This design was run with a modified .lib file in place of the original IHP SG13G2 PDK's. Gate delays, capacitances and power were changed (see the excerpt below), so these are not the results of the original IHP SG13G2. The PDK's .lef, .gds and wire RC files are unchanged.

[src/rtl/door_lock_pkg.sv]
// rtl/door_lock_pkg.sv - shared types and constants for the door-lock controller
package door_lock_pkg;

  typedef enum logic [1:0] {
    LOCKED   = 2'd0,
    CHECK    = 2'd1,
    UNLOCKED = 2'd2,
    LOCKOUT  = 2'd3
  } lock_state_e;

  localparam logic [3:0] DISP_LOCKED_HI = 4'hE;
  localparam logic [3:0] DISP_OPEN_HI   = 4'h0;
  localparam logic [7:0] DISP_LOCKOUT   = 8'hFF;

  function automatic int unsigned max_u(input int unsigned a, input int unsigned b);
    return (a > b) ? a : b;
  endfunction

endpackage

[src/rtl/lock_timer.sv]
// rtl/lock_timer.sv - loadable down-counter shared by the unlock and lockout windows
module lock_timer #(
  parameter int W = 4
) (
  input  logic         clk,
  input  logic         rst_n,
  input  logic         load,
  input  logic [W-1:0] load_value,
  input  logic         dec,
  output logic         done
);

  logic [W-1:0] cnt;

  // Decrement only while nonzero so the count can never wrap.
  always_ff @(posedge clk or negedge rst_n) begin
    if (!rst_n) begin
      cnt <= '0;
    end else if (load) begin
      cnt <= load_value;
    end else if (dec && (cnt != '0)) begin
      cnt <= cnt - W'(1);
    end
  end

  assign done = (cnt == '0);

endmodule

[src/rtl/door_lock_controller.sv]
// rtl/door_lock_controller.sv - press detect, code compare, timed unlock and attempt lockout
module door_lock_controller
  import door_lock_pkg::*;
#(
  parameter logic [3:0]  PASSWORD       = 4'hA,
  parameter int unsigned MAX_ATTEMPTS   = 3,
  parameter int unsigned UNLOCK_CYCLES  = 50_000_000,
  parameter int unsigned LOCKOUT_CYCLES = 250_000_000
) (
  input  logic       clk,
  input  logic       rst_n,
  input  logic       check_btn,
  input  logic [3:0] password_input,
  output logic       unlock,
  output logic       lockout,
  output logic [3:0] attempts_left,
  output logic [7:0] display_out,
  output logic       busy
);

  localparam int unsigned MAX_CYC = max_u(UNLOCK_CYCLES, LOCKOUT_CYCLES);
  localparam int CNT_W = (MAX_CYC > 1) ? $clog2(MAX_CYC) : 1;
  localparam logic [3:0] ATT_INIT = 4'(MAX_ATTEMPTS);
  localparam logic [4:0] ATT_MAX5 = 5'(MAX_ATTEMPTS);
  localparam logic [CNT_W-1:0] UNLOCK_LOAD  = CNT_W'(UNLOCK_CYCLES - 1);
  localparam logic [CNT_W-1:0] LOCKOUT_LOAD = CNT_W'(LOCKOUT_CYCLES - 1);

  lock_state_e      state, state_n;
  logic             btn_prev;
  logic             press;
  logic [3:0]       pw_q, pw_n;
  logic [3:0]       fail_q, fail_n;
  logic [4:0]       fail_inc;
  logic [3:0]       att_n;
  logic [7:0]       disp_n;
  logic             tmr_load, tmr_dec, tmr_done;
  logic [CNT_W-1:0] tmr_value;

  assign press    = check_btn & ~btn_prev;
  assign fail_inc = {1'b0, fail_q} + 5'd1;

  lock_timer #(.W(CNT_W)) u_timer (
    .clk        (clk),
    .rst_n      (rst_n),
    .load       (tmr_load),
    .load_value (tmr_value),
    .dec        (tmr_dec),
    .done       (tmr_done)
  );

  always_comb begin
    state_n   = state;
    pw_n      = pw_q;
    fail_n    = fail_q;
    att_n     = attempts_left;
    tmr_load  = 1'b0;
    tmr_value = '0;
    tmr_dec   = 1'b0;
    case (state)
      LOCKED: begin
        if (press) begin
          pw_n    = password_input;
          state_n = CHECK;
        end
      end
      CHECK: begin
        if (pw_q == PASSWORD) begin
          state_n   = UNLOCKED;
          fail_n    = 4'd0;
          att_n     = ATT_INIT;
          tmr_load  = 1'b1;
          tmr_value = UNLOCK_LOAD;
        end else if (fail_inc < ATT_MAX5) begin
          state_n = LOCKED;
          fail_n  = fail_inc[3:0];
          att_n   = attempts_left - 4'd1;
        end else begin
          state_n   = LOCKOUT;
          fail_n    = fail_inc[3:0];
          att_n     = 4'd0;
          tmr_load  = 1'b1;
          tmr_value = LOCKOUT_LOAD;
        end
      end
      UNLOCKED: begin
        // A press here only relocks; the entry is not captured.
        if (press || tmr_done) state_n = LOCKED;
        else                   tmr_dec = 1'b1;
      end
      LOCKOUT: begin
        if (tmr_done) begin
          state_n = LOCKED;
          fail_n  = 4'd0;
          att_n   = ATT_INIT;
        end else begin
          tmr_dec = 1'b1;
        end
      end
      default: state_n = LOCKED;
    endcase

    // Outputs are registered from the next-state values to keep them glitch-free.
    case (state_n)
      UNLOCKED: disp_n = {DISP_OPEN_HI, pw_n};
      LOCKOUT:  disp_n = DISP_LOCKOUT;
      default:  disp_n = {DISP_LOCKED_HI, pw_n};
    endcase
  end

  always_ff @(posedge clk or negedge rst_n) begin
    if (!rst_n) begin
      state         <= LOCKED;
      btn_prev      <= 1'b0;
      pw_q          <= 4'd0;
      fail_q        <= 4'd0;
      attempts_left <= ATT_INIT;
      display_out   <= {DISP_LOCKED_HI, 4'd0};
      unlock        <= 1'b0;
      lockout       <= 1'b0;
      busy          <= 1'b0;
    end else begin
      state         <= state_n;
      btn_prev      <= check_btn;
      pw_q          <= pw_n;
      fail_q        <= fail_n;
      attempts_left <= att_n;
      display_out   <= disp_n;
      unlock        <= (state_n == UNLOCKED);
      lockout       <= (state_n == LOCKOUT);
      busy          <= (state_n != LOCKED);
    end
  end

endmodule

[config.mk]
export PLATFORM = ihp-sg13g2
export DESIGN_NAME = door_lock_controller
export DESIGN_NICKNAME = d
export VERILOG_FILES = /design/src/rtl/door_lock_pkg.sv /design/src/rtl/lock_timer.sv /design/src/rtl/door_lock_controller.sv
export SDC_FILE = /design/constraint.sdc
export NUM_CORES = 1
export LEC_CHECK = 0
export BUFFER_PORTS_ARGS = -buffer_cell sg13g2_buf_2
export CELL_PAD_IN_SITES_DETAIL_PLACEMENT = 0
export CELL_PAD_IN_SITES_GLOBAL_PLACEMENT = 2
export CORE_ASPECT_RATIO = 0.8
export CORE_UTILIZATION = 40
export DETAILED_ROUTE_END_ITERATION = 12
export LIB_FILES = /design/modified/sg13g2_stdcell_typ_1p20V_25C.lib
export PLACE_DENSITY_LB_ADDON = 0.1
export SETUP_SLACK_MARGIN = 0.1
export SYNTH_ARGS = -nofsm -noshare
export SYNTH_HDL_FRONTEND = slang
export SYNTH_SLANG_ARGS = --single-unit
export TNS_END_PERCENT = 30
[constraint.sdc]
create_clock -name clk -period 1.7 [get_ports clk]
set_input_delay 0.34 -clock clk [delete_from_list [all_inputs] [get_ports clk]]
set_output_delay 0.34 -clock clk [all_outputs]
set_load 0.05 [all_outputs]
[ihp-sg13g2_excerpts/config.mk]
# From ihp-sg13g2/config.mk (excerpt)
# The design's config.mk overrides what is set with ?=.
export DONT_USE_CELLS += \
sg13g2_lgcp_1 \
sg13g2_sighold \
sg13g2_slgcp_1 \
sg13g2_dfrbp_2
export CORE_MARGIN ?= 17.5
export PLACE_DENSITY ?= 0.65
export MIN_ROUTING_LAYER    ?= Metal2
export MAX_ROUTING_LAYER    ?= Metal5
[ihp-sg13g2_excerpts/tech.lef]
# From ihp-sg13g2/lef/sg13g2_tech.lef (excerpt)
LAYER Metal2
  TYPE ROUTING ;
  DIRECTION VERTICAL ;
  PITCH 0.48 ;
  WIDTH 0.20 ;
END Metal2
LAYER Metal3
  TYPE ROUTING ;
  DIRECTION HORIZONTAL ;
  PITCH 0.42 ;
  WIDTH 0.20 ;
END Metal3
LAYER Metal4
  TYPE ROUTING ;
  DIRECTION VERTICAL ;
  PITCH 0.48 ;
  WIDTH 0.20 ;
END Metal4
LAYER Metal5
  TYPE ROUTING ;
  DIRECTION HORIZONTAL ;
  PITCH 0.42 ;
  WIDTH 0.20 ;
END Metal5
# From ihp-sg13g2/lef/sg13g2_stdcell.lef (excerpt)
SITE CoreSite
  CLASS CORE ;
  SIZE 0.48 BY 3.78 ;
END CoreSite
[ihp-sg13g2_excerpts/setRC.tcl]
# From ihp-sg13g2/setRC.tcl (excerpt)
# Resistance in kohm and capacitance in pF, per um of wire. Final timing uses extracted values instead.
set_layer_rc -layer Metal2 -resistance 2.53519E-03 -capacitance 1.69121E-04
set_layer_rc -layer Metal3 -resistance 1.54329E-03 -capacitance 1.82832E-04
set_layer_rc -layer Metal4 -resistance 6.31424E-04 -capacitance 1.66454E-04
set_layer_rc -layer Metal5 -resistance 6.84051E-04 -capacitance 8.57431E-05
set_wire_rc -signal -resistance 2.07259E-03 -capacitance 1.73072E-04
set_wire_rc -clock -resistance 2.48603E-03 -capacitance 1.44812E-04
[ihp-sg13g2_excerpts/modified/cells.lib]
/* Modified .lib (not the original IHP SG13G2 values) */
/* Excerpt of the modified library that the flow read. Cells: for some kinds of gate, the type with
   the most instances after synthesis of run 1. Some cells of the worst setup path after synthesis
   of run 1 are included. Some of that path's arcs have their delay table, with only the index
   points near the path's slews and loads. Of an arc's conditions, only those that set its delay on
   the path are kept. Further tables are examples, with their first few index points only. Other
   cells, attributes and tables are omitted. */
/* /design/modified/sg13g2_stdcell_typ_1p20V_25C.lib (modified) */
library (sg13g2_stdcell_typ_1p20V_25C) {
  delay_model : table_lookup;
  capacitive_load_unit (1,pf);
  leakage_power_unit : "1pW";
  time_unit : "1ns";
  voltage_unit : "1V";
  nom_voltage : 1.2;
  power_lut_template (POWER_7x7ds1) {
    variable_1 : input_transition_time;
    variable_2 : total_output_net_capacitance;
  }
  lu_table_template (TIMING_DELAY_7x7ds1) {
    variable_1 : input_net_transition;
    variable_2 : total_output_net_capacitance;
  }
  power_lut_template (passive_POWER_7x1ds1) {
    variable_1 : input_transition_time;
  }
  cell (sg13g2_a21o_1) {
    area : 12.7008;
    pin (X) {
      direction : "output";
      function : "((A1*A2)+B1)";
      timing () {
        related_pin : "A2";
        timing_sense : positive_unate;
        timing_type : combinational;
        when : "!B1";
        cell_rise (TIMING_DELAY_7x7ds1) {
          index_1 ("0.0186, 0.0966");
          index_2 ("0.001, 0.0234");
          values ( \
            "0.083844, 0.153725", \
            "0.116732, 0.187033" \
          );
        }
      }
    }
    pin (A1) {
      direction : "input";
      capacitance : 0.00233712;
    }
    pin (A2) {
      direction : "input";
      capacitance : 0.00241431;
    }
    pin (B1) {
      direction : "input";
      capacitance : 0.0022632;
    }
  }
  cell (sg13g2_a21oi_1) {
    area : 9.072;
    cell_leakage_power : 168.281;
    pin (Y) {
      direction : "output";
      function : "!((A1*A2)+B1)";
    }
    pin (A1) {
      direction : "input";
      capacitance : 0.00259197;
    }
    pin (A2) {
      direction : "input";
      capacitance : 0.00262256;
    }
    pin (B1) {
      direction : "input";
      capacitance : 0.00247533;
    }
  }
  cell (sg13g2_and2_1) {
    area : 9.072;
    cell_leakage_power : 127.977;
    pin (X) {
      direction : "output";
      function : "(A*B)";
      timing () {
        related_pin : "A";
        timing_sense : positive_unate;
        timing_type : combinational;
        cell_rise (TIMING_DELAY_7x7ds1) {
          index_1 ("0.0186, 0.0966, 0.174, 0.3294");
          index_2 ("0.001, 0.0234, 0.039");
          values ( \
            "0.0437563, 0.0891541, 0.117998", \
            "0.0650016, 0.111042, 0.139836", \
            "0.0789433, 0.125529, 0.154472", \
            "0.0986476, 0.147158, 0.175939" \
          );
        }
      }
    }
    pin (A) {
      direction : "input";
      capacitance : 0.00315277;
    }
    pin (B) {
      direction : "input";
      capacitance : 0.00314479;
    }
  }
  cell (sg13g2_buf_1) {
    area : 7.2576;
    cell_leakage_power : 201.88;
    pin (X) {
      direction : "output";
      function : "A";
    }
    pin (A) {
      direction : "input";
      capacitance : 0.00219549;
    }
  }
  cell (sg13g2_buf_8) {
    area : 23.5872;
    pin (X) {
      direction : "output";
      function : "A";
      timing () {
        related_pin : "A";
        timing_sense : positive_unate;
        timing_type : combinational;
        cell_rise (TIMING_DELAY_7x7ds1) {
          index_1 ("0.0186, 0.0966");
          index_2 ("0.001, 0.1872");
          values ( \
            "0.0614574, 0.141582", \
            "0.103046, 0.184465" \
          );
        }
      }
    }
    pin (A) {
      direction : "input";
      capacitance : 0.00830881;
    }
  }
  cell (sg13g2_dfrbpq_1) {
    area : 48.9888;
    cell_leakage_power : 1066.98;
    pin (Q) {
      direction : "output";
      function : "IQ";
      timing () {
        related_pin : "CLK";
        timing_sense : non_unate;
        timing_type : rising_edge;
        cell_fall (TIMING_DELAY_7x7ds1) {
          index_1 ("0.0186, 0.0966");
          index_2 ("0.001, 0.0234, 0.039");
          values ( \
            "0.126514, 0.171477, 0.199859", \
            "0.157353, 0.202419, 0.230914" \
          );
        }
      }
    }
    pin (CLK) {
      direction : "input";
      capacitance : 0.00240962;
      internal_power () {
        rise_power (passive_POWER_7x1ds1) {
          index_1 ("0.0186, 0.0966, 0.174");
          values ( \
            "0.00850604, 0.00820859, 0.00822891" \
          );
        }
      }
    }
    pin (D) {
      direction : "input";
      capacitance : 0.00123507;
    }
    pin (RESET_B) {
      direction : "input";
      capacitance : 0.00442539;
    }
    ff (IQ,IQN) {
      clear : "RESET_B'";
      clocked_on : "CLK";
      next_state : "D";
    }
  }
  cell (sg13g2_inv_1) {
    area : 5.4432;
    cell_leakage_power : 85.0543;
    pin (Y) {
      direction : "output";
      function : "!(A)";
      timing () {
        related_pin : "A";
        timing_sense : negative_unate;
        timing_type : combinational;
        cell_rise (TIMING_DELAY_7x7ds1) {
          index_1 ("0.0186, 0.0966");
          index_2 ("0.001, 0.0234, 0.039");
          values ( \
            "0.0135727, 0.056032, 0.0845704", \
            "0.02629, 0.0840701, 0.113746" \
          );
        }
      }
    }
    pin (A) {
      direction : "input";
      capacitance : 0.00326889;
    }
  }
  cell (sg13g2_mux2_1) {
    area : 18.144;
    cell_leakage_power : 268.51;
    pin (X) {
      direction : "output";
      function : "(!S*A0)+(S*A1)";
      timing () {
        related_pin : "A0";
        timing_sense : positive_unate;
        timing_type : combinational;
        cell_rise (TIMING_DELAY_7x7ds1) {
          index_1 ("0.0186, 0.0966, 0.174");
          index_2 ("0.001, 0.0234, 0.039");
          values ( \
            "0.0575442, 0.108982, 0.141314", \
            "0.0834113, 0.135091, 0.167494", \
            "0.101014, 0.153344, 0.185851" \
          );
        }
      }
      internal_power () {
        related_pin : "S";
        rise_power (POWER_7x7ds1) {
          index_1 ("0.0186, 0.0966");
          index_2 ("0.001, 0.0234, 0.039");
          values ( \
            "0.00798756, 0.00832249, 0.00834669", \
            "0.00790718, 0.00822512, 0.00827651" \
          );
        }
      }
    }
    pin (A0) {
      direction : "input";
      capacitance : 0.00328105;
    }
    pin (A1) {
      direction : "input";
      capacitance : 0.00340384;
    }
    pin (S) {
      direction : "input";
      capacitance : 0.00595937;
    }
  }
  cell (sg13g2_nand2_1) {
    area : 7.2576;
    cell_leakage_power : 155.992;
    pin (Y) {
      direction : "output";
      function : "!(A*B)";
      timing () {
        related_pin : "A";
        timing_sense : negative_unate;
        timing_type : combinational;
        cell_rise (TIMING_DELAY_7x7ds1) {
          index_1 ("0.0186, 0.0966, 0.174");
          index_2 ("0.001, 0.0234");
          values ( \
            "0.0233995, 0.0894661", \
            "0.0450168, 0.133398", \
            "0.0558047, 0.168207" \
          );
        }
      }
    }
    pin (A) {
      direction : "input";
      capacitance : 0.00294365;
    }
    pin (B) {
      direction : "input";
      capacitance : 0.00303768;
    }
  }
  cell (sg13g2_nor2_1) {
    area : 7.2576;
    cell_leakage_power : 158.384;
    pin (Y) {
      direction : "output";
      function : "!(A+B)";
    }
    pin (A) {
      direction : "input";
      capacitance : 0.00316231;
    }
    pin (B) {
      direction : "input";
      capacitance : 0.00303582;
    }
  }
  cell (sg13g2_nor4_2) {
    area : 21.7728;
    pin (Y) {
      direction : "output";
      function : "!(A+B+C+D)";
      timing () {
        related_pin : "A";
        timing_sense : negative_unate;
        timing_type : combinational;
        cell_rise (TIMING_DELAY_7x7ds1) {
          index_1 ("0.0186, 0.0966, 0.174");
          index_2 ("0.001, 0.0468, 0.078");
          values ( \
            "0.0978595, 0.33978, 0.502035", \
            "0.120261, 0.362666, 0.525503", \
            "0.134916, 0.379856, 0.542877" \
          );
        }
      }
    }
    pin (A) {
      direction : "input";
      capacitance : 0.00598924;
    }
    pin (B) {
      direction : "input";
      capacitance : 0.00594585;
    }
    pin (C) {
      direction : "input";
      capacitance : 0.00589894;
    }
    pin (D) {
      direction : "input";
      capacitance : 0.00575533;
    }
  }
  cell (sg13g2_o21ai_1) {
    area : 9.072;
    cell_leakage_power : 145.636;
    pin (Y) {
      direction : "output";
      function : "!((A1+A2)*B1)";
      timing () {
        related_pin : "A1";
        timing_sense : negative_unate;
        timing_type : combinational;
        cell_rise (TIMING_DELAY_7x7ds1) {
          index_1 ("0.0186, 0.0966, 0.174");
          index_2 ("0.001, 0.0234");
          values ( \
            "0.0695152, 0.232572", \
            "0.0991622, 0.266273", \
            "0.118439, 0.295116" \
          );
        }
      }
      internal_power () {
        related_pin : "B1";
        rise_power (POWER_7x7ds1) {
          index_1 ("0.0186, 0.0966, 0.174");
          index_2 ("0.001, 0.0234");
          values ( \
            "0.00189875, 0.00247455", \
            "0.0017268, 0.00220992", \
            "0.00189305, 0.00204774" \
          );
        }
      }
    }
    pin (A1) {
      direction : "input";
      capacitance : 0.00364127;
    }
    pin (A2) {
      direction : "input";
      capacitance : 0.00360785;
    }
    pin (B1) {
      direction : "input";
      capacitance : 0.0034664;
    }
  }
  cell (sg13g2_or2_1) {
    area : 9.072;
    cell_leakage_power : 170.045;
    pin (X) {
      direction : "output";
      function : "(A+B)";
    }
    pin (A) {
      direction : "input";
      capacitance : 0.00241938;
    }
    pin (B) {
      direction : "input";
      capacitance : 0.00225118;
    }
  }
  cell (sg13g2_or4_1) {
    area : 14.5152;
    pin (X) {
      direction : "output";
      function : "(A+B+C+D)";
      timing () {
        related_pin : "B";
        timing_sense : positive_unate;
        timing_type : combinational;
        cell_fall (TIMING_DELAY_7x7ds1) {
          index_1 ("0.0186, 0.0966, 0.174");
          index_2 ("0.001, 0.0234");
          values ( \
            "0.186765, 0.276306", \
            "0.214087, 0.303789", \
            "0.234487, 0.324818" \
          );
        }
      }
    }
    pin (A) {
      direction : "input";
      capacitance : 0.00253609;
    }
    pin (B) {
      direction : "input";
      capacitance : 0.00244721;
    }
    pin (C) {
      direction : "input";
      capacitance : 0.0024151;
    }
    pin (D) {
      direction : "input";
      capacitance : 0.00233464;
    }
  }
}
The following results are with the modified .lib, not the original.
# The excerpt's cells in the synthesized netlist of run 1

Instances and area:

| library cell     | count | area (µm²) |
|---|---|---|
| dfrbpq_1         | 51    | 2,498.4 |
| inv_1            | 25    | 136.1 |
| o21ai_1          | 22    | 199.6 |
| nand2_1          | 22    | 159.7 |
| nor2_1           | 16    | 116.1 |
| a21oi_1          | 15    | 136.1 |
| or2_1            | 15    | 136.1 |
| mux2_1           | 11    | 199.6 |
| and2_1           | 9     | 81.6 |
| buf_1            | 8     | 58.1 |
| or4_1            | 7     | 101.6 |
| a21o_1           | 7     | 88.9 |
| buf_8            | 3     | 70.8 |
| nor4_2           | 2     | 43.5 |
| other types (19) | 96    | 1,054.1 |
| all cells        | 309   | 5,080.2 |

# Slew, load and delay along the worst setup path after synthesis of run 1

OpenSTA, ideal clock, no wires.

Path type: reg-to-reg
Launch clock arrival: 0.0000 ns

Arcs:

| library cell | timing arc | edge in and out | input transition (ns) | fanout | load (pF) | arc delay (ns) |
|---|---|---|---|---|---|---|
| dfrbpq_1     | CLK to Q   | rise to fall    | 0.0000                | 6      | 0.0176    | 0.1525 |
| or4_1        | B to X     | fall to fall    | 0.0509                | 4      | 0.0181    | 0.2666 |
| nor4_2       | A to Y     | fall to rise    | 0.0931                | 4      | 0.0147    | 0.1919 |
| and2_1       | A to X     | rise to rise    | 0.1646                | 1      | 0.0084    | 0.0927 |
| buf_8        | A to X     | rise to rise    | 0.0343                | 8      | 0.0259    | 0.0806 |
| a21o_1       | A2 to X    | rise to rise    | 0.0298                | 1      | 0.0084    | 0.1118 |
| buf_8        | A to X     | rise to rise    | 0.0491                | 5      | 0.0196    | 0.0858 |
| buf_8        | A to X     | rise to rise    | 0.0272                | 10     | 0.0282    | 0.0778 |
| a221oi_1     | A2 to Y    | rise to fall    | 0.0307                | 1      | 0.0012    | 0.0608 |

Arrival: 1.1205 ns
Required time: 1.5929 ns
Path slack: 0.4724 ns

The following results are with the modified .lib, not the original.
==> impl_metrics.prom, run 1 <==
# TYPE chip_impl_metric gauge
chip_impl_metric{name="chipWidth",unit="um"} 161
chip_impl_metric{name="yosys_cell_types",unit=""} 33
chip_impl_metric{name="largest_net_degree_at_the_start_of_global_routing",unit=""} 9
chip_impl_metric{name="synthesized_net_count",unit=""} 316
chip_impl_metric{name="number_of_i_o_port_buffers",unit=""} 21
chip_impl_metric{name="arrival_time_of_data_at_the_critical_path_endpoint",unit="ns"} 1.64
chip_impl_metric{name="cts_buffers",unit=""} 9
chip_impl_metric{name="syn-cell-area",unit="sq mm"} 0.005080
chip_impl_metric{name="well_tap_count",unit=""} 0
chip_impl_metric{name="detail_route.iter0.violations",unit=""} 116
chip_impl_metric{name="sum_neg_setup_slack",unit="ns"} 0
chip_impl_metric{name="io_pins",unit=""} 22
chip_impl_metric{name="dr_total_vias",unit=""} 2398
chip_impl_metric{name="tightest_slew",unit="ns"} 0.4172
chip_impl_metric{name="routedWlPerCell",unit="um"} 26.37
chip_impl_metric{name="grt_usage",unit="%"} 6.247
chip_impl_info{name="crit_path_start_kind",value="register"} 1
chip_impl_metric{name="insertion_delay",unit="ns"} 0.26
chip_impl_metric{name="initial_cell_density_of_the_core",unit="%"} 41.26
chip_impl_metric{name="synthDominantCellAreaShare",unit="%"} 49.18
chip_impl_metric{name="antenna_found_initial",unit=""} 0
chip_impl_metric{name="post_cts_resized",unit=""} 0
chip_impl_metric{name="place.detailed.instances",unit=""} 347
chip_impl_metric{name="number_of_global_route_vias_before_repair",unit=""} 2461
chip_impl_metric{name="postLayoutCoreUtil",unit="%"} 44.68
chip_impl_metric{name="cts.reportedPaths.clkPinSlew",unit="ns"} 0.05
chip_impl_metric{name="setup_viol",unit=""} 0
chip_impl_metric{name="drt-vias-per-instance",unit=""} 6.643
chip_impl_metric{name="syn-mean-instance-area",unit="sq um"} 16.44
chip_impl_metric{name="postSynthRegisterBits",unit=""} 51
chip_impl_metric{name="period_share",unit="%"} 87.46
chip_impl_metric{name="post-route-worst-setup-slack",unit="ns"} 0.2132
chip_impl_metric{name="postCtsSetupBuffers",unit=""} 0
chip_impl_metric{name="layout_cell_share_with_drive_strength_beyond_1",unit="%"} 12.47
chip_impl_metric{name="max-cap-violations",unit=""} 0
chip_impl_metric{name="fanout_violations",unit=""} 0
chip_impl_metric{name="ant_nets",unit=""} 0
chip_impl_metric{name="leakagePower",unit="uW"} 0.4893
chip_impl_metric{name="cts-htree-levels",unit=""} 3
chip_impl_metric{name="nets",unit=""} 365
chip_impl_info{name="ctsRootBufferMaster",value="buf_4"} 1
chip_impl_info{name="hold_class",value="input pin to register"} 1
chip_impl_info{name="synth_area_leader_cell",value="dfrbpq_1"} 1
chip_impl_info{name="post_synth_main_area_contributors",value="dfrbpq_1 (49%), mux2_1 (3.9%), o21ai_1 (3.9%)"} 1
chip_impl_metric{name="max_freq",unit="MHz"} 672.6
chip_impl_metric{name="place_worst_setup_slack",unit="ns"} 0.2318
chip_impl_info{name="yosysMostFrequentCell",value="dfrbpq_1"} 1
chip_impl_info{name="grt_setup_unrepaired",value="no"} 1
chip_impl_metric{name="drtPass1Iterations",unit=""} 4
chip_impl_metric{name="cts_buffer_depth",unit=""} 2
chip_impl_info{name="synthTopCellsByCount",value="dfrbpq_1 (51), inv_1 (25), nand2_1 (22), o21ai_1 (22)"} 1
chip_impl_metric{name="dp.final_hpwl",unit="um"} 7197
chip_impl_metric{name="synth_seq_area_share",unit="%"} 49.18
chip_impl_metric{name="period_minus_slack",unit="ns"} 1.487
chip_impl_metric{name="clock-sinks",unit=""} 51
chip_impl_metric{name="chipHeight",unit="um"} 135.8
chip_impl_metric{name="power.density_cell_area",unit="mW/mm^2"} 645.4
chip_impl_info{name="tritoncts",value="done"} 1
chip_impl_metric{name="grt_remaining_overflow",unit=""} 0
chip_impl_metric{name="post_dp_cell_area",unit="sq mm"} 0.005325
chip_impl_info{name="status",value="finished clean"} 1
chip_impl_metric{name="drc",unit=""} 0
chip_impl_metric{name="timing.critical_path.required",unit="ns"} 1.86
chip_impl_metric{name="postSynthCellCount",unit=""} 309
chip_impl_metric{name="area_growth",unit="%"} 8.286
chip_impl_metric{name="floorplan.core_area",unit="sq mm"} 0.01231
chip_impl_metric{name="critical_path_peak_fanout",unit=""} 8
chip_impl_info{name="setup.worst_path.end_class",value="register"} 1
chip_impl_metric{name="finalWirelength",unit="um"} 9521
chip_impl_metric{name="grt_pass1_wl",unit="um"} 15570
chip_impl_metric{name="gpl.final_weighted_congestion",unit=""} 0.4643
chip_impl_metric{name="irDropWorstVdd",unit="V"} 0.01103
chip_impl_metric{name="num_rows",unit=""} 26
chip_impl_metric{name="diodes",unit=""} 0
chip_impl_metric{name="post_layout_nonfiller_instances",unit=""} 361
chip_impl_metric{name="hold_buffers",unit=""} 0
chip_impl_metric{name="final.setup_skew",unit="ns"} 0.007109
chip_impl_metric{name="overall_die_area",unit="sq mm"} 0.02186
chip_impl_metric{name="slew_viol_final",unit=""} 0
chip_impl_metric{name="relSlewSlack",unit="%"} 83.36
chip_impl_info{name="synth_ff_type",value="dfrbpq_1"} 1
chip_impl_info{name="criticalPathCategory",value="register to register"} 1
chip_impl_metric{name="fin_area",unit="sq mm"} 0.005501
chip_impl_metric{name="final_hold_viol_count",unit=""} 0
chip_impl_metric{name="synth-warning-count",unit=""} 1
## area by class of cell
class                           count  area, sq um
Sequential cell                    51         2498
Timing Repair Buffer               53        426.4
Multi-Input combinational cell    218         2264
Clock buffer                       14        176.0
Inverter                           25        136.1
Fill cell                         773         6811
## cells by family after synthesis
| kind of cell | synth area share (%) |
|---|---|
| AO/OA/AOI/OAI | 12.43 |
| buffers and inverters | 6.250 |
| flip-flops | 49.18 |
| multiplexers | 3.929 |
| AND/OR/NAND/NOR | 28.21 |
## cell usage in the layout (no fill, tap or decap), types with 2 or more instances in the layout
master,netlist,layout
a21oi_1,15,15
o21ai_1,22,22
nand3_1,16,16
or2_1,15,15
nor2_1,16,16
nand4_1,12,12
inv_1,25,25
nand3b_1,2,2
a221oi_1,12,12
nor4_1,9,9
buf_2,1,28
nor4_2,2,2
and4_1,2,2
nor3_2,2,2
and3_1,2,2
buf_1,8,30
nor2b_1,7,7
dfrbpq_1,51,51
a21o_1,7,7
nand2b_1,7,7
and2_1,9,9
nand2_1,22,22
mux2_1,11,11
buf_4,3,9
a22oi_1,3,3
nor3_1,13,13
or4_1,7,7
## metrics by stage
step | total power [uW] | hold WS [ns]
4_1_cts | 3573 | 0.1690
3_5_place_dp | 3062 | 0.2478
6_report | 3551 | 0.1783
3_3_place_gp | 3073 | 0.2446
2_1_floorplan | 2714 | 0.2398
5_1_grt | 3777 | 0.1485
## routing by layer
layer   wire [um]  up-vias  part of all wire, %  track usage (%)
Metal4         80        0                 0.84                0
Metal5          0        -                    0                0
Metal2       4706     1129                   49            14.83
Metal3       4733       19                   50            10.70
Metal1          -     1250                    -                -
## sequential cells by signal, summed over array words and instances, names as in the netlist
name and flops:
busy 1, unlock 1, attempts_left 4, btn_prev 1, display_out 5, state 2
u_timer.cnt 28, fail_q 4, lockout 1, pw_q 4
## critical path, stage by stage (launching register included)
cell and delay (ns):
dfrbpq_1 0.20, or4_1 0.28, nor4_2 0.22, and2_1 0.16, a21o_1 0.24, buf_2 0.18, a221oi_1 0.10
## path summary, 6_finish.rpt
path	start	to	slack [ns]	depth (start not counted)
worst max register to register	u_timer.cnt[0]$_DFFE_PN0P_	u_timer.cnt[1]$_DFFE_PN0P_	0.21	6
min in group asynchronous	rst_n	attempts_left[3]$_DFFE_PN0P_	0.28	1
worst max-delay path	u_timer.cnt[0]$_DFFE_PN0P_	u_timer.cnt[1]$_DFFE_PN0P_	0.21	6
worst min-delay path	check_btn	btn_prev$_DFF_PN0_	0.18	1
max in group asynchronous	rst_n	u_timer.cnt[4]$_DFFE_PN0P_	0.91	3
worst min register to register	attempts_left[3]$_DFFE_PN0P_	attempts_left[3]$_DFFE_PN0P_	0.26	2
## power by group
part / total, uW / switching (uW) / internal [uW]
Combinational: 1260 / 870 / 386
Sequential: 1790 / 187 / 1600
Clock: 507 / 261 / 246
Total: 3550 / 1320 / 2230
No activity file was read; power rests on OpenSTA's default activity.
==> run 2: changes to the inputs <==
--- a/config.mk
+++ b/config.mk
@@ -8,7 +8,7 @@
 export BUFFER_PORTS_ARGS = -buffer_cell sg13g2_buf_2
 export CELL_PAD_IN_SITES_DETAIL_PLACEMENT = 0
 export CELL_PAD_IN_SITES_GLOBAL_PLACEMENT = 2
-export CORE_ASPECT_RATIO = 0.8
+export CORE_ASPECT_RATIO = 1.2
 export CORE_UTILIZATION = 40
 export DETAILED_ROUTE_END_ITERATION = 12
 export LIB_FILES = /design/modified/sg13g2_stdcell_typ_1p20V_25C.lib
The following results are with the modified .lib, not the original.
==> impl_metrics.prom, run 2 (synthesis results as in run 1) <==
# TYPE chip_impl_metric gauge
chip_impl_info{name="status",value="finished clean"} 1
chip_impl_metric{name="relSlewSlack",unit="%"} 80.67
chip_impl_metric{name="chipWidth",unit="um"} 137.9
chip_impl_metric{name="diodes",unit=""} 0
chip_impl_metric{name="max-cap-violations",unit=""} 0
chip_impl_metric{name="arrival_time_of_data_at_the_critical_path_endpoint",unit="ns"} 1.60
chip_impl_metric{name="grt_usage",unit="%"} 6.215
chip_impl_metric{name="dr_total_vias",unit=""} 2339
chip_impl_metric{name="setup_viol",unit=""} 0
chip_impl_info{name="criticalPathCategory",value="register to register"} 1
chip_impl_metric{name="cts_buffers",unit=""} 9
chip_impl_metric{name="final.setup_skew",unit="ns"} 0.01037
chip_impl_info{name="critical_path.cell_chain",value="or4_1, nor4_2, and2_1, a21o_2, buf_4, inv_1, or2_1"} 1
chip_impl_metric{name="total_switching_power",unit="uW"} 1306
chip_impl_metric{name="drt-vias-per-instance",unit=""} 6.515
chip_impl_metric{name="timing.critical_path.required",unit="ns"} 1.87
chip_impl_metric{name="critical_path_peak_fanout",unit=""} 8
chip_impl_metric{name="well_tap_count",unit=""} 0
chip_impl_metric{name="cp.buffers_inverters",unit=""} 2
chip_impl_metric{name="gpl.final_weighted_congestion",unit=""} 0.4617
chip_impl_metric{name="worst-r2r-cell-count",unit=""} 7
chip_impl_metric{name="number_of_global_route_vias_before_repair",unit=""} 2427
chip_impl_metric{name="fillCellCount",unit=""} 763
chip_impl_info{name="crit_start",value="u_timer.cnt[2]$_DFFE_PN0P_"} 1
chip_impl_metric{name="finalPower",unit="uW"} 3553
chip_impl_metric{name="ant_nets",unit=""} 0
chip_impl_info{name="final_cell_mix",value="dfrbpq_1 (51), buf_2 (28), buf_1 (26), inv_1 (25)"} 1
chip_impl_metric{name="antenna_found_initial",unit=""} 0
chip_impl_metric{name="chipHeight",unit="um"} 158.5
chip_impl_metric{name="detail_route.iter0.violations",unit=""} 103
chip_impl_metric{name="drc",unit=""} 0
chip_impl_info{name="worst_path_max_delay_cell",value="or4_1"} 1
chip_impl_metric{name="leakagePower",unit="uW"} 0.4956
chip_impl_metric{name="power.density_cell_area",unit="mW/mm^2"} 645.6
chip_impl_metric{name="finalWirelength",unit="um"} 9362
chip_impl_metric{name="initial_cell_density_of_the_core",unit="%"} 41.08
chip_impl_info{name="grt_setup_unrepaired",value="no"} 1
chip_impl_info{name="crit_path_start_kind",value="register"} 1
chip_impl_metric{name="fanout_violations",unit=""} 0
chip_impl_metric{name="drtPass1Iterations",unit=""} 4
chip_impl_metric{name="clock-sinks",unit=""} 51
chip_impl_info{name="ctsRootBufferMaster",value="buf_4"} 1
chip_impl_metric{name="irDropWorstVdd",unit="V"} 0.005098
chip_impl_metric{name="postCtsSetupBuffers",unit=""} 0
chip_impl_metric{name="dp.final_hpwl",unit="um"} 7088
chip_impl_metric{name="area_growth",unit="%"} 8.322
chip_impl_metric{name="comb_power_share",unit="%"} 35.2
chip_impl_metric{name="routedWlPerCell",unit="um"} 26.08
chip_impl_metric{name="hold_path_stages",unit=""} 1
chip_impl_metric{name="number_of_i_o_port_buffers",unit=""} 21
chip_impl_metric{name="nets",unit=""} 363
chip_impl_info{name="critPathTopFamily",value="simple AND/OR/NAND/NOR gates"} 1
chip_impl_metric{name="tightest_slew",unit="ns"} 0.4846
chip_impl_metric{name="hold_buffers",unit=""} 0
chip_impl_metric{name="final_hold_viol_count",unit=""} 0
chip_impl_metric{name="max_freq",unit="MHz"} 701.1
chip_impl_metric{name="pwr-share-clk",unit="%"} 14.1
chip_impl_metric{name="cts-htree-levels",unit=""} 3
chip_impl_metric{name="flip_flop_count_of_the_largest_register_after_layout",unit=""} 28
chip_impl_info{name="hold_class",value="input pin to register"} 1
chip_impl_metric{name="overall_die_area",unit="sq mm"} 0.02185
chip_impl_info{name="biggestRegsByFlops",value="u_timer.cnt: 28 flops, display_out: 5 flops"} 1
chip_impl_metric{name="internal_power",unit="uW"} 2246
chip_impl_metric{name="cts_buffer_depth",unit=""} 2
chip_impl_info{name="critical_path.reg2reg.startpoint",value="u_timer.cnt[2]$_DFFE_PN0P_"} 1
chip_impl_metric{name="cts.reportedPaths.clkPinSlew",unit="ns"} 0.05
chip_impl_metric{name="insertion_delay",unit="ns"} 0.27
chip_impl_info{name="timing.hold.worst_endpoint",value="btn_prev$_DFF_PN0_"} 1
chip_impl_info{name="beginning_of_the_worst_hold_path",value="check_btn"} 1
chip_impl_metric{name="slew_viol_final",unit=""} 0
chip_impl_metric{name="r2r_setup_slack",unit="ns"} 0.27
chip_impl_metric{name="sum_neg_setup_slack",unit="ns"} 0
chip_impl_metric{name="period_minus_slack",unit="ns"} 1.426
chip_impl_metric{name="grt_remaining_overflow",unit=""} 0
chip_impl_metric{name="floorplan.core_area",unit="sq mm"} 0.01237
chip_impl_info{name="setup.worst_path.end_class",value="register"} 1
chip_impl_info{name="tritoncts",value="done"} 1
chip_impl_metric{name="largest_net_degree_at_the_start_of_global_routing",unit=""} 9
chip_impl_metric{name="io_pins",unit=""} 22
chip_impl_info{name="reg2reg_to",value="busy$_DFF_PN0_"} 1
chip_impl_metric{name="period_share",unit="%"} 83.90
chip_impl_info{name="max_flop_register",value="u_timer.cnt"} 1
chip_impl_metric{name="power.share.switching",unit="%"} 36.77
chip_impl_metric{name="grt_pass1_wl",unit="um"} 15490
chip_impl_metric{name="layout_cell_share_with_drive_strength_beyond_1",unit="%"} 13.37
chip_impl_metric{name="p_seq_share",unit="%"} 50.6
chip_impl_info{name="mostFrequentLayoutCell",value="dfrbpq_1"} 1
chip_impl_metric{name="num_rows",unit=""} 32
chip_impl_metric{name="critical-path-max-stage-delay",unit="ns"} 0.30
run 2: cell types whose count changed in the layout (fill, tap and decap cells not counted), sizes merged:
cell | before | now
buf | 67 | 65
run 2: how the worst max path moves through the flow:
| stage | to | slack (ns) | cells after the start |
|---|---|---|---|
| global route | busy$_DFF_PN0_ | 0.15 | 7 |
| CTS | busy$_DFF_PN0_ | 0.20 | 7 |
| detailed placement | busy$_DFF_PN0_ | 0.21 | 7 |
| finish | busy$_DFF_PN0_ | 0.27 | 7 |
| floorplan | u_timer.cnt[27]$_DFFE_PN0P_ | 0.47 | 8 |
| global placement | busy$_DFF_PN0_ | 0.23 | 7 |
run 2: repair_timing:
item	in CTS	in global routing
setup endpoints to repair	0	3
resized for setup	0	1
hold endpoints to repair	0	0
run 2: cell type report:
cell class | instances | area [sq um] | share of cell area (%)
multi-input combinational | 218 | 2266 | 41.18
timing repair buffer | 51 | 426.4 | 7.748
sequential | 51 | 2498 | 45.40
inverter | 25 | 136.1 | 2.473
clock buffer | 14 | 176.0 | 3.198
run 2: worst reg2reg max path, stage by stage (launching register included):
cell,delay (ns)
dfrbpq_1,0.19
or4_1,0.30
nor4_2,0.22
and2_1,0.16
a21o_2,0.18
buf_4,0.14
inv_1,0.04
or2_1,0.10
run 2: per-stage QoR:
step           std cells  worst slack, ns  instance area [sq um]  hold WS, ns  utilization (%)
2_1_floorplan        309           0.4724                   5080       0.2398                -
3_3_place_gp         345           0.2333                   5325       0.2417            43.06
3_5_place_dp         345           0.2104                   5325       0.2445            43.06
4_1_cts              359           0.1988                   5501       0.1649            44.48
5_1_grt              359           0.1520                   5503       0.1472            44.50
6_report             359           0.2737                   5503       0.1784            44.50
run 2: power by group through the flow:
stage | Clock [uW] | Combinational, uW | Sequential (uW)
2_1_floorplan | 0 | 816 | 1900
3_3_place_gp | 0 | 1260 | 1820
3_5_place_dp | 0 | 1250 | 1820
4_1_cts | 516 | 1260 | 1800
5_1_grt | 565 | 1400 | 1840
6_report | 502 | 1250 | 1800
run 2: per-layer routing:
metal | vias up | track usage, % | wire length (um)
Metal1 | 1243 | - | -
Metal5 | - | 0 | 0
Metal3 | 33 | 9.237 | 4091
Metal4 | 0 | 0 | 136
Metal2 | 1063 | 16.51 | 5134
==> run 3: changes to the inputs <==
==> constraint.sdc (replaced) <==
create_clock -name clk -period 1.45 [get_ports clk]
set_input_delay 0.29 -clock clk [delete_from_list [all_inputs] [get_ports clk]]
set_output_delay 0.29 -clock clk [all_outputs]
set_load 0.05 [all_outputs]
The following results are with the modified .lib, not the original.
==> impl_metrics.prom, run 3 (synthesis results as in run 1) <==
# TYPE chip_impl_metric gauge
chip_impl_metric{name="drc",unit=""} 0
chip_impl_metric{name="leakagePower",unit="uW"} 0.4868
chip_impl_info{name="ctsRootBufferMaster",value="buf_4"} 1
chip_impl_metric{name="area_growth",unit="%"} 12.86
chip_impl_info{name="crit_path_start_kind",value="register"} 1
chip_impl_metric{name="worst-r2r-cell-count",unit=""} 5
chip_impl_metric{name="area_taken_by_multi_input_logic_gates",unit="sq mm"} 0.002283
chip_impl_metric{name="insertion_delay",unit="ns"} 0.27
chip_impl_metric{name="cts-htree-levels",unit=""} 3
chip_impl_metric{name="gpl.final_weighted_congestion",unit=""} 0.4614
chip_impl_metric{name="layout_cell_share_with_drive_strength_beyond_1",unit="%"} 16.36
chip_impl_metric{name="p_seq_share",unit="%"} 49.4
chip_impl_metric{name="grt_usage",unit="%"} 6.383
chip_impl_info{name="tritoncts",value="done"} 1
chip_impl_metric{name="final.hold.worst_slack",unit="ns"} 0.1336
chip_impl_metric{name="critical_path_peak_fanout",unit=""} 6
chip_impl_metric{name="well_tap_count",unit=""} 0
chip_impl_metric{name="dr_total_vias",unit=""} 2436
chip_impl_info{name="reg2reg_to",value="u_timer.cnt[25]$_DFFE_PN0P_"} 1
chip_impl_metric{name="sum_neg_setup_slack",unit="ns"} 0
chip_impl_metric{name="finalWirelength",unit="um"} 9838
chip_impl_metric{name="period_share",unit="%"} 91.60
chip_impl_metric{name="place.detailed.instances",unit=""} 354
chip_impl_metric{name="grt_remaining_overflow",unit=""} 0
chip_impl_metric{name="clock-sinks",unit=""} 51
chip_impl_metric{name="grt_pass1_wl",unit="um"} 16010
chip_impl_metric{name="routedWlPerCell",unit="um"} 25.96
chip_impl_metric{name="nets",unit=""} 383
chip_impl_metric{name="final_hold_viol_count",unit=""} 0
chip_impl_metric{name="number_of_i_o_port_buffers",unit=""} 21
chip_impl_metric{name="hold_path_stages",unit=""} 1
chip_impl_metric{name="cts_buffer_depth",unit=""} 2
chip_impl_metric{name="power.density_cell_area",unit="mW/mm^2"} 741.6
chip_impl_metric{name="io_pins",unit=""} 22
chip_impl_metric{name="drt-vias-per-instance",unit=""} 6.427
chip_impl_metric{name="floorplan.core_area",unit="sq mm"} 0.01237
chip_impl_metric{name="post_layout_nonfiller_instances",unit=""} 379
chip_impl_metric{name="fanout_violations",unit=""} 0
chip_impl_info{name="criticalPathCategory",value="register to register"} 1
chip_impl_metric{name="cts.reportedPaths.clkPinSlew",unit="ns"} 0.06
chip_impl_metric{name="dp.final_hpwl",unit="um"} 7350
chip_impl_info{name="timing.hold.worst_endpoint",value="btn_prev$_DFF_PN0_"} 1
chip_impl_info{name="grt_setup_unrepaired",value="yes"} 1
chip_impl_metric{name="initial_cell_density_of_the_core",unit="%"} 41.08
chip_impl_metric{name="chipHeight",unit="um"} 158.5
chip_impl_metric{name="relSlewSlack",unit="%"} 88.43
chip_impl_metric{name="max-cap-violations",unit=""} 0
chip_impl_info{name="critical_path.reg2reg.startpoint",value="u_timer.cnt[9]$_DFFE_PN0P_"} 1
chip_impl_metric{name="diodes",unit=""} 0
chip_impl_metric{name="cts_buffers",unit=""} 9
chip_impl_metric{name="ant_nets",unit=""} 0
chip_impl_metric{name="number_of_global_route_vias_before_repair",unit=""} 2481
chip_impl_info{name="status",value="finished clean"} 1
chip_impl_metric{name="pwr-share-clk",unit="%"} 14.0
chip_impl_metric{name="max_freq",unit="MHz"} 752.9
chip_impl_metric{name="antenna_found_initial",unit=""} 0
chip_impl_metric{name="total_switching_power",unit="uW"} 1559
chip_impl_info{name="setup.worst_path.end_class",value="register"} 1
chip_impl_metric{name="ff_latch_area",unit="sq mm"} 0.002506
chip_impl_info{name="final_cell_mix",value="dfrbpq_1 (47), buf_1 (39), buf_2 (31), inv_1 (25)"} 1
chip_impl_metric{name="timing.critical_path.required",unit="ns"} 1.63
chip_impl_metric{name="num_rows",unit=""} 32
chip_impl_metric{name="comb_power_share",unit="%"} 36.6
chip_impl_info{name="max_flop_register",value="u_timer.cnt"} 1
chip_impl_metric{name="period_minus_slack",unit="ns"} 1.328
chip_impl_metric{name="setup_viol",unit=""} 0
chip_impl_metric{name="flip_flop_count_of_the_largest_register_after_layout",unit=""} 28
chip_impl_metric{name="arrival_time_of_data_at_the_critical_path_endpoint",unit="ns"} 1.50
chip_impl_metric{name="final.setup_skew",unit="ns"} 0.008727
chip_impl_metric{name="irDropWorstVdd",unit="V"} 0.007698
chip_impl_metric{name="detail_route.iter0.violations",unit=""} 139
chip_impl_metric{name="internal_power",unit="uW"} 2692
chip_impl_metric{name="r2r_setup_slack",unit="ns"} 0.12
chip_impl_metric{name="overall_die_area",unit="sq mm"} 0.02185
chip_impl_info{name="beginning_of_the_worst_hold_path",value="check_btn"} 1
chip_impl_info{name="biggestRegsByFlops",value="u_timer.cnt: 28 flops, display_out: 5 flops"} 1
chip_impl_info{name="mostFrequentLayoutCell",value="dfrbpq_1"} 1
chip_impl_metric{name="tightest_slew",unit="ns"} 0.2900
chip_impl_metric{name="drtPass1Iterations",unit=""} 4
chip_impl_metric{name="power.share.switching",unit="%"} 36.67
chip_impl_metric{name="largest_net_degree_at_the_start_of_global_routing",unit=""} 9
chip_impl_metric{name="chipWidth",unit="um"} 137.9
chip_impl_info{name="hold_class",value="input pin to register"} 1
chip_impl_metric{name="fillCellCount",unit=""} 759
chip_impl_metric{name="slew_viol_final",unit=""} 0
run 3: cell count changes in the layout (fill, tap and decap cells not counted), moves of 3 or more:
| cell | previous run | this run |
|---|---|---|
| buf_2 | 28 | 31 |
| dfrbpq_2 | 0 | 4 |
| dfrbpq_1 | 51 | 47 |
| buf_1 | 26 | 39 |
| buf_8 | 0 | 3 |
run 3: area by class of cell:
class                      count  share of cell area (%)
inverter                      25                   2.373
multi-input combinational    218                   39.81
timing repair buffer          71                   11.04
clock buffer                  14                   3.070
sequential                    51                   43.70
run 3: power groups by stage:
stage | Combinational (uW) | Clock [uW] | Sequential [uW]
after global placement | 1520 | 0 | 2120
final | 1560 | 595 | 2100
after floorplan | 957 | 0 | 2220
after detailed placement | 1520 | 0 | 2120
after global routing | 1730 | 671 | 2150
after CTS | 1530 | 617 | 2100
run 3: worst max path at each step:
| stage | endpoint | cells after the start | from |
|---|---|---|---|
| floorplan | u_timer.cnt[27]$_DFFE_PN0P_ | 8 | u_timer.cnt[2]$_DFFE_PN0P_ |
| global placement | u_timer.cnt[12]$_DFFE_PN0P_ | 7 | check_btn |
| detailed placement | u_timer.cnt[1]$_DFFE_PN0P_ | 7 | u_timer.cnt[22]$_DFFE_PN0P_ |
| CTS | u_timer.cnt[3]$_DFFE_PN0P_ | 7 | u_timer.cnt[22]$_DFFE_PN0P_ |
| global route | u_timer.cnt[25]$_DFFE_PN0P_ | 5 | u_timer.cnt[9]$_DFFE_PN0P_ |
| finish | u_timer.cnt[25]$_DFFE_PN0P_ | 5 | u_timer.cnt[9]$_DFFE_PN0P_ |
run 3: timing repair:
item / in CTS / in global routing
setup endpoints to repair: 20 / 33
setup buffers: 1 / 10
hold buffers: 0 / 0
gates resized for setup: 2 / 14
pin swaps: 1 / 11
run 3: metrics by stage:
step                      total power [uW]  utilization, %  worst slack (ns)  cell area, sq um
final                                 4252           46.36            0.1217              5734
after global routing                  4546           46.36           0.06591              5734
after CTS                             4253           45.35           0.09753              5608
after detailed placement              3648           43.76           0.03675              5412
after global placement                3637           43.76           0.06552              5412
after floorplan                       3182               -            0.2224              5080
run 3: critical path, stage by stage (launching register included):
cell and delay, ns:
dfrbpq_1 0.19, nor4_1 0.24, nand4_1 0.33, nor4_1 0.23
nand4_1 0.16, nor2b_1 0.08
run 3: metal layers:
metal   GRT usage, %  vias to the layer above  wire length, um  part of all wire (%)
Metal5             0                        -                0                     0
Metal3         9.746                       27             4203                    43
Metal1             -                     1289                -                     -
Metal2         16.53                     1120             5417                    55
Metal4       0.08389                        0              216                   2.2
